### src/rtl/plab2_proc_fetch_unit_pkg.sv
// Shared fetch front-end definitions: widths,
// reset vector and buffered response layout.
package plab2_proc_fetch_unit_pkg;

  localparam int XLEN    = 32;
  localparam int ENTRY_W = 64;

  localparam logic [XLEN-1:0] RESET_VECTOR = 32'h1000;

  typedef struct packed {
    logic [XLEN-1:0] pc_plus4;
    logic [XLEN-1:0] inst;
  } fetch_entry_t;

endpackage

### src/rtl/plab2_proc_fetch_unit_if.sv
// Fetch unit handshake bundle: imem request/response,
// redirect from control, and the val/rdy path into D.
interface plab2_proc_fetch_unit_if;
  import plab2_proc_fetch_unit_pkg::*;

  logic            imemreq_val;
  logic            imemreq_rdy;
  logic [XLEN-1:0] imemreq_msg_addr;
  logic            imemresp_val;
  logic            imemresp_rdy;
  logic [XLEN-1:0] imemresp_msg_data;
  logic            redirect_val;
  logic [XLEN-1:0] redirect_pc;
  logic            inst_val_D;
  logic            inst_rdy_D;
  logic [XLEN-1:0] inst_D;
  logic [XLEN-1:0] pc_plus4_D;

  modport master (
    output imemreq_val, imemreq_msg_addr,
    input  imemreq_rdy,
    input  imemresp_val, imemresp_msg_data,
    output imemresp_rdy,
    input  redirect_val, redirect_pc,
    output inst_val_D, inst_D, pc_plus4_D,
    input  inst_rdy_D
  );

  modport slave (
    input  imemreq_val, imemreq_msg_addr,
    output imemreq_rdy,
    output imemresp_val, imemresp_msg_data,
    input  imemresp_rdy,
    output redirect_val, redirect_pc,
    input  inst_val_D, inst_D, pc_plus4_D,
    output inst_rdy_D
  );

endinterface

### src/rtl/plab2_proc_fetch_buffer.sv
// Small circular FIFO with synchronous flush;
// head reads as zero while empty.
module plab2_proc_fetch_buffer #(
  parameter int DEPTH = 2,
  parameter int WIDTH = 64
) (
  input  logic                       clk,
  input  logic                       reset,
  input  logic                       flush,
  input  logic                       enq_val,
  input  logic [WIDTH-1:0]           enq_data,
  input  logic                       deq_val,
  output logic [WIDTH-1:0]           head,
  output logic                       full,
  output logic                       empty,
  output logic [$clog2(DEPTH+1)-1:0] occ
);

  localparam int PW = (DEPTH > 1) ? $clog2(DEPTH) : 1;
  localparam int CW = $clog2(DEPTH + 1);

  logic [WIDTH-1:0] mem [DEPTH];
  logic [PW-1:0]    rd_ptr;
  logic [PW-1:0]    wr_ptr;
  logic             do_enq;
  logic             do_deq;

  function automatic logic [PW-1:0] inc(
    input logic [PW-1:0] p
  );
    return (p == PW'(DEPTH - 1)) ? '0 : p + PW'(1);
  endfunction

  assign full   = (occ == CW'(DEPTH));
  assign empty  = (occ == '0);
  assign do_enq = enq_val && !full;
  assign do_deq = deq_val && !empty;
  assign head   = empty ? '0 : mem[rd_ptr];

  always_ff @(posedge clk) begin
    if (do_enq) mem[wr_ptr] <= enq_data;
  end

  always_ff @(posedge clk or negedge reset) begin
    if (!reset) begin
      rd_ptr <= '0;
      wr_ptr <= '0;
      occ    <= '0;
    end else if (flush) begin
      rd_ptr <= '0;
      wr_ptr <= '0;
      occ    <= '0;
    end else begin
      if (do_enq) wr_ptr <= inc(wr_ptr);
      if (do_deq) rd_ptr <= inc(rd_ptr);
      if (do_enq && !do_deq)
        occ <= occ + CW'(1);
      else if (!do_enq && do_deq)
        occ <= occ - CW'(1);
    end
  end

endmodule

### src/rtl/plab2_proc_fetch_unit.sv
// Decoupled fetch front end: credit-limited imem issue,
// in-order response buffering and redirect squashing.
module plab2_proc_fetch_unit
  import plab2_proc_fetch_unit_pkg::*;
#(
  parameter logic [XLEN-1:0] p_reset_vector = RESET_VECTOR,
  parameter int              p_max_inflight = 2,
  parameter int              p_buf_depth    = 2
) (
  input logic                      clk,
  input logic                      reset,
  plab2_proc_fetch_unit_if.master  fetch
);

  localparam int TCW = $clog2(p_max_inflight + 1);
  localparam int RCW = $clog2(p_buf_depth + 1);

  logic [XLEN-1:0] pc_next;
  logic [XLEN-1:0] addr;
  logic [XLEN-1:0] tag_head;
  logic [TCW-1:0]  inflight_cnt;
  logic [TCW-1:0]  drop_cnt;
  logic [TCW-1:0]  tag_occ;
  logic [RCW-1:0]  occ;
  logic [3:0]      live;
  logic [3:0]      occ_eff;
  fetch_entry_t    head;
  fetch_entry_t    enq_entry;
  logic            req_fire;
  logic            resp_fire;
  logic            resp_live;
  logic            deq_fire;
  logic            rsp_empty;
  logic            rsp_full;
  logic            tag_full;
  logic            tag_empty;
  logic            unused_ok;

  assign addr = fetch.redirect_val
              ? fetch.redirect_pc : pc_next;
  assign fetch.imemreq_msg_addr = addr;
  assign fetch.imemresp_rdy     = reset;

  assign fetch.inst_val_D = !rsp_empty
                         && !fetch.redirect_val;
  assign fetch.inst_D     = head.inst;
  assign fetch.pc_plus4_D = head.pc_plus4;

  assign deq_fire  = fetch.inst_val_D
                  && fetch.inst_rdy_D;
  assign resp_fire = fetch.imemresp_val
                  && fetch.imemresp_rdy;
  assign resp_live = resp_fire && (drop_cnt == '0);

  // Credits count what survives this edge: a slot being
  // dequeued is free, and a redirect kills all live work.
  assign live    = fetch.redirect_val ? 4'd0
                 : 4'(inflight_cnt) - 4'(drop_cnt);
  assign occ_eff = fetch.redirect_val ? 4'd0
                 : 4'(occ) - 4'(deq_fire);

  assign fetch.imemreq_val = reset
    && (inflight_cnt < TCW'(p_max_inflight))
    && (live + occ_eff < 4'(p_buf_depth));

  assign req_fire = fetch.imemreq_val
                 && fetch.imemreq_rdy;

  assign enq_entry = '{
    pc_plus4: tag_head + 32'd4,
    inst:     fetch.imemresp_msg_data
  };

  assign unused_ok = ^{rsp_full, tag_full,
                       tag_empty, tag_occ};

  plab2_proc_fetch_buffer #(
    .DEPTH (p_buf_depth),
    .WIDTH (ENTRY_W)
  ) u_resp_buf (
    .clk      (clk),
    .reset    (reset),
    .flush    (fetch.redirect_val),
    .enq_val  (resp_live),
    .enq_data (enq_entry),
    .deq_val  (deq_fire),
    .head     (head),
    .full     (rsp_full),
    .empty    (rsp_empty),
    .occ      (occ)
  );

  plab2_proc_fetch_buffer #(
    .DEPTH (p_max_inflight),
    .WIDTH (XLEN)
  ) u_tag_buf (
    .clk      (clk),
    .reset    (reset),
    .flush    (1'b0),
    .enq_val  (req_fire),
    .enq_data (addr),
    .deq_val  (resp_fire),
    .head     (tag_head),
    .full     (tag_full),
    .empty    (tag_empty),
    .occ      (tag_occ)
  );

  always_ff @(posedge clk or negedge reset) begin
    if (!reset) begin
      pc_next      <= p_reset_vector;
      inflight_cnt <= '0;
      drop_cnt     <= '0;
    end else begin
      if (req_fire)
        pc_next <= addr + 32'd4;
      else if (fetch.redirect_val)
        pc_next <= fetch.redirect_pc;
      inflight_cnt <= inflight_cnt
                    + TCW'(req_fire)
                    - TCW'(resp_fire);
      if (fetch.redirect_val)
        drop_cnt <= inflight_cnt - TCW'(resp_fire);
      else if (resp_fire && drop_cnt != '0)
        drop_cnt <= drop_cnt - TCW'(1);
    end
  end

endmodule

### src/flat_wrapper.sv
// flat-port wrapper written by rule: the top's interface ports become plain ports
module plab2_proc_fetch_unit_flat import plab2_proc_fetch_unit_pkg::*;
#(
  parameter logic [XLEN-1:0] p_reset_vector = RESET_VECTOR,
  parameter int              p_max_inflight = 2,
  parameter int              p_buf_depth    = 2
)
  (clk, reset, fetch_imemreq_val, fetch_imemreq_msg_addr, fetch_imemreq_rdy, fetch_imemresp_val, fetch_imemresp_msg_data, fetch_imemresp_rdy, fetch_redirect_val, fetch_redirect_pc, fetch_inst_val_D, fetch_inst_D, fetch_pc_plus4_D, fetch_inst_rdy_D);
  plab2_proc_fetch_unit_if fetch_i ();
  input logic clk;
  input logic reset;
  output wire logic [$bits(fetch_i.imemreq_val)-1:0] fetch_imemreq_val;
  output wire logic [$bits(fetch_i.imemreq_msg_addr)-1:0] fetch_imemreq_msg_addr;
  input wire logic [$bits(fetch_i.imemreq_rdy)-1:0] fetch_imemreq_rdy;
  input wire logic [$bits(fetch_i.imemresp_val)-1:0] fetch_imemresp_val;
  input wire logic [$bits(fetch_i.imemresp_msg_data)-1:0] fetch_imemresp_msg_data;
  output wire logic [$bits(fetch_i.imemresp_rdy)-1:0] fetch_imemresp_rdy;
  input wire logic [$bits(fetch_i.redirect_val)-1:0] fetch_redirect_val;
  input wire logic [$bits(fetch_i.redirect_pc)-1:0] fetch_redirect_pc;
  output wire logic [$bits(fetch_i.inst_val_D)-1:0] fetch_inst_val_D;
  output wire logic [$bits(fetch_i.inst_D)-1:0] fetch_inst_D;
  output wire logic [$bits(fetch_i.pc_plus4_D)-1:0] fetch_pc_plus4_D;
  input wire logic [$bits(fetch_i.inst_rdy_D)-1:0] fetch_inst_rdy_D;
  assign fetch_imemreq_val = fetch_i.imemreq_val;
  assign fetch_imemreq_msg_addr = fetch_i.imemreq_msg_addr;
  assign fetch_i.imemreq_rdy = fetch_imemreq_rdy;
  assign fetch_i.imemresp_val = fetch_imemresp_val;
  assign fetch_i.imemresp_msg_data = fetch_imemresp_msg_data;
  assign fetch_imemresp_rdy = fetch_i.imemresp_rdy;
  assign fetch_i.redirect_val = fetch_redirect_val;
  assign fetch_i.redirect_pc = fetch_redirect_pc;
  assign fetch_inst_val_D = fetch_i.inst_val_D;
  assign fetch_inst_D = fetch_i.inst_D;
  assign fetch_pc_plus4_D = fetch_i.pc_plus4_D;
  assign fetch_i.inst_rdy_D = fetch_inst_rdy_D;
  plab2_proc_fetch_unit #(.p_reset_vector(p_reset_vector), .p_max_inflight(p_max_inflight), .p_buf_depth(p_buf_depth)) u_core (.clk(clk), .reset(reset), .fetch(fetch_i));
endmodule
### config.mk
export PLATFORM = ihp-sg13g2
export DESIGN_NAME = plab2_proc_fetch_unit_flat
export DESIGN_NICKNAME = d
export VERILOG_FILES = /design/src/rtl/plab2_proc_fetch_unit_pkg.sv /design/src/rtl/plab2_proc_fetch_unit_if.sv /design/src/rtl/plab2_proc_fetch_buffer.sv /design/src/rtl/plab2_proc_fetch_unit.sv /design/src/flat_wrapper.sv
export SDC_FILE = /design/constraint.sdc
export NUM_CORES = 1
export LEC_CHECK = 0
export BUFFER_PORTS_ARGS = -buffer_cell sg13g2_buf_2
export CORE_MARGIN = 22
export CORE_UTILIZATION = 63
export CTS_CLUSTER_DIAMETER = 30
export DETAILED_ROUTE_END_ITERATION = 12
export PLACE_DENSITY_LB_ADDON = 0.15
export SYNTH_ARGS = -nofsm -noshare
export SYNTH_HDL_FRONTEND = slang
export SYNTH_SLANG_ARGS = --single-unit
export TNS_END_PERCENT = 30
### constraint.sdc
create_clock -name clk -period 4.4 [get_ports clk]
set_clock_uncertainty 0.1 [all_clocks]
set_input_delay 0.44 -clock clk [delete_from_list [all_inputs] [get_ports clk]]
set_output_delay 0.44 -clock clk [all_outputs]
set_load 0.01 [all_outputs]
==> out/metrics.cfg, run 1 <==
[cts]
cts-root-buf = buf_8
post-cts-setup-buffer-count = 0
clkSinkCount = 236
cts.htree.levels = 4
cts_resized = 0
postCtsHoldBufs = 0
clockBufferDepth = 3
cts_tree = built
clk_latency_ns = 0.39
cts-buffers-inserted = 75
clk_pin_slew_ns = 0.02

[sta]
rsz0062_at_grt = no
report.final.slew_viol_count = 0
maxSlewHeadroom_pct = 82.3
max_freq_ghz = 0.396
setup_viol = 0
tightest_slew_ns = 0.443
fin_crit_sh_pct = 57.3
hold_viol = 0
drv_fanout = 1
fin_crit_ns = 2.52
timing.final.ws_setup_ns = 1.88
fin_tns_setup_ns = 0

[finish]
instances_no_fill = 1660
area_growth_pct = 30.9
final_layout_size_suffix_gt1_share_pct = 16.4
postLayoutCoreUtil_pct = 83.3
antenna-diode-count = 0
fin_nets = 1691

[setup_path]
path_max_fanout = 8
endpoint_kind = output port
critPathLaunchType = flop
critical_path_class = reg2out
cp.arrival_ns = 1.98
worstPathRequired_ns = 3.86

[synthesis]
ys_warn_count = 1
yosys.area.top_type = dfrbpq_1
syn_area_mm2 = 0.0220
ys_types = 32
synth.top_cell.area_share_pct = 52.7
ys_ff_latch = 236
netlist_top_cells_area = dfrbpq_1 (53%), mux2_1 (15%), nand2_1 (5.8%)
post_synth.cell_area_avg_um2 = 18.4
synth_cells = 1195
ys_seq_area_share_pct = 52.7

[floorplanning]
die_height_um = 231
ios = 169
nWellTaps = 0
core_area_mm2 = 0.0345
start_util_pct = 63.6
rows = 49
die-area_mm2 = 0.0532
dieWidth_um = 231

[routing]
drtIter0Drc = 525
drt_first_pass_iters = 4
wire_per_inst_um = 27.0
vias_per_cell = 5.78
routed_wl_um = 44800
drc = 0
ant_nets = 0
route.vias.total = 9590

[global_routing]
grt_pass1_vias = 9927
grt_use_total_pct = 11.1
antenna_found_initial = 0
grt_pass1_wl_um = 69600
gr-total-overflow = 0
grt_max_degree = 17

[pwr]
seq_power_share_pct = 44.8
p_switching_mw = 2.09
cellLeakagePower_nw = 626
ir_worst_vdd_mv = 12.6
comb_power_share_pct = 16.1
sw_frac_of_total_pct = 21.5
p_int_mw = 7.61
finalPower_mw = 9.69
p_per_area_mw_per_mm2 = 337
pwr-share-clk_pct = 39.1

[placement]
gp_congestion = 0.567
port_buffers = 168
dp.cells = 1544
pre_cts_slack_ns = 1.83
dp_hpwl_um = 31700

[run_status]
violations = max-fanout violations
status = complete, but fails checks

[min_path]
hold_class = in2reg

[run]
maxCapViolCount = 0

## state kept, by name, indices dropped and copies added, names as in the netlist
name                      count
u_core.u_resp_buf.mem       128
u_core.u_tag_buf.mem         64
u_core.pc_next               32
u_core.drop_cnt               2
u_core.inflight_cnt           2
u_core.u_resp_buf.occ         2
u_core.u_tag_buf.occ          2
u_core.u_resp_buf.rd_ptr      1
u_core.u_resp_buf.wr_ptr      1
u_core.u_tag_buf.rd_ptr       1
u_core.u_tag_buf.wr_ptr       1
## cells in the final DEF, fill, tap and decap left out
cell,synthesis,routed
buf_1,88,101
a21oi_1,89,89
inv_1,12,28
a21o_1,5,5
nand4_1,22,22
or2_1,3,3
or3_1,1,1
and2_1,21,21
nand2_1,175,175
nor4_2,2,2
buf_2,17,168
nor2b_1,14,14
nor2b_2,1,1
a22oi_1,5,5
and3_1,9,9
mux2_1,179,179
o21ai_1,83,83
dfrbpq_1,236,236
nand2b_1,84,84
xnor2_1,45,45
nand3_1,29,29
nor4_1,1,1
nor2_1,22,22
a221oi_1,4,4
buf_16,1,81
nor2_2,1,1
inv_2,0,10
and4_1,7,7
xor2_1,19,19
nor3_1,8,8
tiehi,1,192
nand3b_1,6,6
buf_8,0,9
## worst paths after layout
check | from | endpoint | depth (start not counted) | slack (ns)
worst min register to register | u_core.u_resp_buf.mem[1][33]$_DFFE_PP_ | u_core.u_resp_buf.mem[1][33]$_DFFE_PP_ | 2 | 0.18
worst max register to register | u_core.drop_cnt[0]$_DFFE_PN0P_ | u_core.u_tag_buf.mem[1][10]$_DFFE_PP_ | 9 | 2.05
worst max-delay path | u_core.u_resp_buf.rd_ptr$_DFFE_PN0P_ | fetch_inst_D[31] | 9 | 1.88
worst min-delay path | fetch_redirect_val | u_core.u_resp_buf.wr_ptr$_DFFE_PN0P_ | 2 | 0.12
min in group asynchronous | reset | u_core.pc_next[14]$_DFF_PN0_ | 1 | 0.19
max in group asynchronous | reset | u_core.pc_next[6]$_DFF_PN0_ | 6 | 2.67
## critical path, stage by stage (launching register included)
cell and delay [ns]:
dfrbpq_1 0.28, buf_1 0.18, buf_1 0.15, buf_1 0.20, buf_1 0.17, buf_1 0.16, buf_1 0.17, nand2b_1 0.11
a21oi_1 0.06, buf_2 0.10
## layer usage
layer   up-vias  part of all wire (%)  GRT usage, %  wire length, µm
Metal1     4953                     -             -                -
Metal2     4435                    54          28.2            24000
Metal3      200                    44          17.1            19600
Metal4        2                   2.7         0.221             1230
Metal5        -                 0.047             0               21
## cells by family after synthesis
group	count (synthesis)	share of synthesized area, %
flops	236	52.7
mux	179	14.8
compound gates	186	7.91
other cells	1	0.0331
buf+inv	123	4.45
simple gates	406	15.9
xor+xnor	64	4.23
## metrics by stage
| step | hold slack, ns | area (µm²) |
|---|---|---|
| floorplan | 0.163 | 23300 |
| global placement | 0.171 | 24700 |
| detailed placement | 0.177 | 24700 |
| CTS | 0.0964 | 28700 |
| global route | 0.0920 | 28700 |
| finish | 0.123 | 28700 |
## power groups by stage
stage                     Combinational (mW)  Sequential [mW]  Clock (mW)
after floorplan                         1.24             4.20           0
after global routing                    1.72             4.40        3.91
after global placement                  1.46             4.31           0
after CTS                               1.56             4.34        3.81
after detailed placement                1.50             4.33           0
final                                   1.56             4.34        3.79
## area by class of cell
class | instances | area (µm²)
fill | 1162 | 5760
tie | 192 | 1390
clock inverter | 26 | 160
sequential | 236 | 11600
timing repair buffer | 269 | 2260
multi-input combinational | 835 | 9410
inverter | 12 | 65.3
clock buffer | 90 | 3890
## Yosys cell counts
cell type	number
buf_1	88
or2_1	3
xor2_1	19
mux2_1	179
nor2_1	22
nand4_1	22
nor4_2	2
a21oi_1	89
o21ai_1	83
nand2b_1	84
a21o_1	5
tiehi	1
a221oi_1	4
xnor2_1	45
buf_4	5
nor2_2	1
and4_1	7
inv_1	12
nor4_1	1
nor2b_2	1
a22oi_1	5
and2_1	21
and3_1	9
nand3_1	29
buf_16	1
nand2_1	175
buf_2	17
nor3_1	8
nand3b_1	6
dfrbpq_1	236
nor2b_1	14
or3_1	1
Note: power is estimated with default switching activity, not from simulation.
==> inputs of run 2 (changes only) <==
Settings changed: CORE_UTILIZATION 63 to 52.
Clock period 4.4 ns to 2.31 ns, I/O delays scaled along.
==> run 2 against run 1 <==
  * The flow still finishes with violations (max-fanout violations)
  * Sequential power up 89%
  * Flip-flop and latch count is the same
  * First-iteration DRC count is 21% lower
  * Wire length decreased by 1.4%
  * Die area increased by 17%
  * Core utilization is 11 points lower
  * Critical endpoint is now fetch_imemreq_val
  * Largest power group is now the clock network
==> out/metrics.cfg, run 2 (synthesis gave the netlist of run 1 again) <==
[sta]
maxSlewHeadroom_pct = 82.7  ; was 82.3%
setup_viol = 0  ; unchanged
tightest_slew_ns = 0.434  ; was 0.443 ns
fin_crit_sh_pct = 96.1
fin_tns_setup_ns = 0  ; unchanged
report.final.slew_viol_count = 0  ; unchanged
fin_crit_ns = 2.22
drv_fanout = 1  ; unchanged
rsz0062_at_grt = no  ; unchanged
hold_viol = 0  ; unchanged
max_freq_ghz = 0.450

[routing]
routed_wl_um = 44200  ; was 44,800 µm
vias_per_cell = 5.51  ; was 5.78
drt_first_pass_iters = 4  ; unchanged
metal4WireLength_um = 794  ; was 1230 µm
wl_metal3_um = 20100  ; was 19,600 µm
wirelength_metal2_um = 23200  ; was 24,000 µm
drc = 0  ; unchanged
drtIter0Drc = 413  ; was 525
route.vias.total = 9613  ; was 9,590
ant_nets = 0  ; unchanged
wire_per_inst_um = 25.3  ; was 27.0 µm

[placement]
place_area_mm2 = 0.0249  ; was 0.0247 mm²
gp_congestion = 0.534  ; was 0.567
port_buffers = 168  ; unchanged
dp.cells = 1568  ; was 1,544
dp_hpwl_um = 32800  ; was 31,700 µm

[run_status]
status = complete, but fails checks  ; unchanged
violations = max-fanout violations  ; unchanged

[global_routing]
grt_pass1_vias = 10376  ; was 9,927
grt_pass1_wl_um = 68600  ; was 69,600 µm
grt_max_degree = 17  ; unchanged
grt_use_total_pct = 9.38  ; was 11.1%
antenna_found_initial = 0  ; unchanged
gr-total-overflow = 0  ; unchanged

[setup_path]
critical_path_class = in2out  ; was reg2out
path_common_cell = buf_2  ; was buf_1
cp_top_family = buffers and inverters  ; unchanged
worst_path_max_delay_cell = dlygate4sd3_1  ; was dfrbpq_1
path_max_fanout = 8  ; unchanged
cp.arrival_ns = 1.89  ; was 1.98 ns
critPathMaxStageDelay_ns = 0.42  ; was 0.28 ns
path_cells = dlygate4sd3_1, nand3b_1, a221oi_1, buf_2, a21oi_1, a22oi_1, a21oi_2, buf_8, buf_2, buf_4, buf_2  ; was buf_1, buf_1, buf_1, buf_1, buf_1, buf_1, nand2b_1, a21oi_1, buf_2
worstPathRequired_ns = 1.98  ; was 3.86 ns
path_buf_inv = 6  ; was 7
critPathLaunchType = primary input  ; was flop
endpoint_kind = output port  ; unchanged

[pwr]
cellLeakagePower_nw = 1000  ; was 626 nW
p_per_area_mw_per_mm2 = 650  ; was 337 mW/mm²
p_int_mw = 15.6  ; was 7.61 mW
ir_worst_vdd_mv = 34.8  ; was 12.6 mV
sw_frac_of_total_pct = 20.9  ; was 21.5%
pwr-share-clk_pct = 43.1  ; was 39.1%
finalPower_mw = 19.8  ; was 9.69 mW
comb_power_share_pct = 15.3  ; was 16.1%
seq_power_share_pct = 41.6  ; was 44.8%
p_switching_mw = 4.13  ; was 2.09 mW

[floorplanning]
nWellTaps = 0  ; unchanged
rows = 54  ; was 49
ios = 169  ; unchanged
start_util_pct = 52.5  ; was 63.6%
die-area_mm2 = 0.0622  ; was 0.0532 mm²
die_height_um = 249  ; was 231 µm
core_area_mm2 = 0.0418  ; was 0.0345 mm²
dieWidth_um = 249  ; was 231 µm

[cts]
cts.htree.levels = 4  ; unchanged
clk_pin_slew_ns = 0.02  ; about the same
clockBufferDepth = 3  ; unchanged
cts-buffers-inserted = 84  ; was 75
clk_latency_ns = 0.40  ; was 0.39 ns
cts_tree = built  ; unchanged
cts-root-buf = buf_8  ; unchanged
clkSinkCount = 236  ; unchanged

[finish]
layout_common_cells = dfrbpq_1 (234), tiehi (192), mux2_1 (179)  ; was dfrbpq_1 (236), tiehi (192), mux2_1 (179)
fin_nets = 1764  ; was 1,691
final_cell_area_mm2 = 0.0304  ; was 0.0287 mm²
largest_reg_flops = 128  ; unchanged
instances_no_fill = 1745  ; was 1,660
final_layout_size_suffix_gt1_share_pct = 18.1  ; was 16.4%
area_growth_pct = 38.4  ; was 30.9%
antenna-diode-count = 0  ; unchanged
layout_commonest_cell = dfrbpq_1  ; unchanged
reg.largest.list = u_core.u_resp_buf.mem: 128 flops, u_core.u_tag_buf.mem: 64 flops, u_core.pc_next: 32 flops  ; unchanged
regMostFlops = u_core.u_resp_buf.mem  ; unchanged

[run]
maxCapViolCount = 0  ; unchanged

[min_path]
hold_class = in2reg  ; unchanged

-- run 2: cell count changes in the layout (fill, tap and decap cells not counted), sizes merged --
cell,change
inv,+3
buf,+47
dlygate4sd3,+35
-- run 2: path summary, 6_finish.rpt --
| check | from | to | slack [ns] | cells past startpoint |
|---|---|---|---|---|
| worst max register to register | u_core.u_tag_buf.rd_ptr$_DFFE_PN0P_ | u_core.u_resp_buf.mem[0][63]$_DFFE_PP_ | 0.25 | 8 |
| worst min-delay path | fetch_redirect_pc[10] | u_core.pc_next[11]$_DFF_PN0_ | 0.03 | 5 |
| worst max-delay path | fetch_inst_rdy_D | fetch_imemreq_val | 0.09 | 11 |
| min in group asynchronous | reset | u_core.pc_next[16]$_DFF_PN0_ | 0.20 | 2 |
| max in group asynchronous | reset | u_core.u_tag_buf.rd_ptr$_DFFE_PN0P_ | 1.12 | 5 |
| worst min register to register | u_core.u_resp_buf.mem[0][40]$_DFFE_PP_ | u_core.u_resp_buf.mem[0][40]$_DFFE_PP_ | 0.18 | 2 |
-- run 2: tightest hold or removal path: cells and delay by family --
| kind | cells | cell delay, ns |
|---|---|---|
| AOI/OAI and AO/OA | 1 | 0.05 |
| xor gates and xnor gates | 1 | 0.05 |
| buffers and inverters | 1 | 0.07 |
| and+or+nand+nor | 2 | 0.09 |
-- run 2: power groups by stage --
stage	registers [mW]	clock network, mW	logic [mW]
3_5_place_dp	8.24	0	2.90
4_1_cts	8.22	8.55	2.99
2_1_floorplan	7.99	0	2.36
3_3_place_gp	8.20	0	2.83
5_1_grt	8.34	8.75	3.36
6_report	8.21	8.51	3.03
-- run 2: per-stage QoR --
step,hold slack (ns),utilization (%),worst slack (ns)
after global routing,0.0156,72.6,0.0138
after global placement,0.172,59.5,0.289
final,0.0329,72.6,0.0895
after CTS,0.00155,72.5,0.000496
after floorplan,0.163,-,0.606
after detailed placement,0.176,59.5,0.191
-- run 2: final cells by class --
class | count | area (µm²)
multi-input combinational | 835 | 9420
clock inverter | 29 | 209
timing repair buffer | 333 | 3100
inverter | 12 | 65.3
fill | 1733 | 11500
clock buffer | 108 | 4640
tie | 192 | 1390
sequential | 236 | 11600
-- run 2: timing repair --
| item | CTS | global route |
|---|---|---|
| setup buffers | 1 | 5 |
| pin swaps | 1 | 4 |
| hold buffers | 35 | 0 |
| endpoints found under the hold margin | 67 | 0 |
| gates resized for setup | 1 | 9 |
| endpoints found under the setup margin | 1 | 1 |
-- run 2: routing by layer --
layer / vias up / track usage (%) / share of wire, %
Metal3: 132 / 15.3 / 46
Metal2: 4373 / 23.0 / 53
Metal1: 5108 / - / -
Metal4: 0 / 0.00708 / 1.8
Metal5: - / 0 / 0
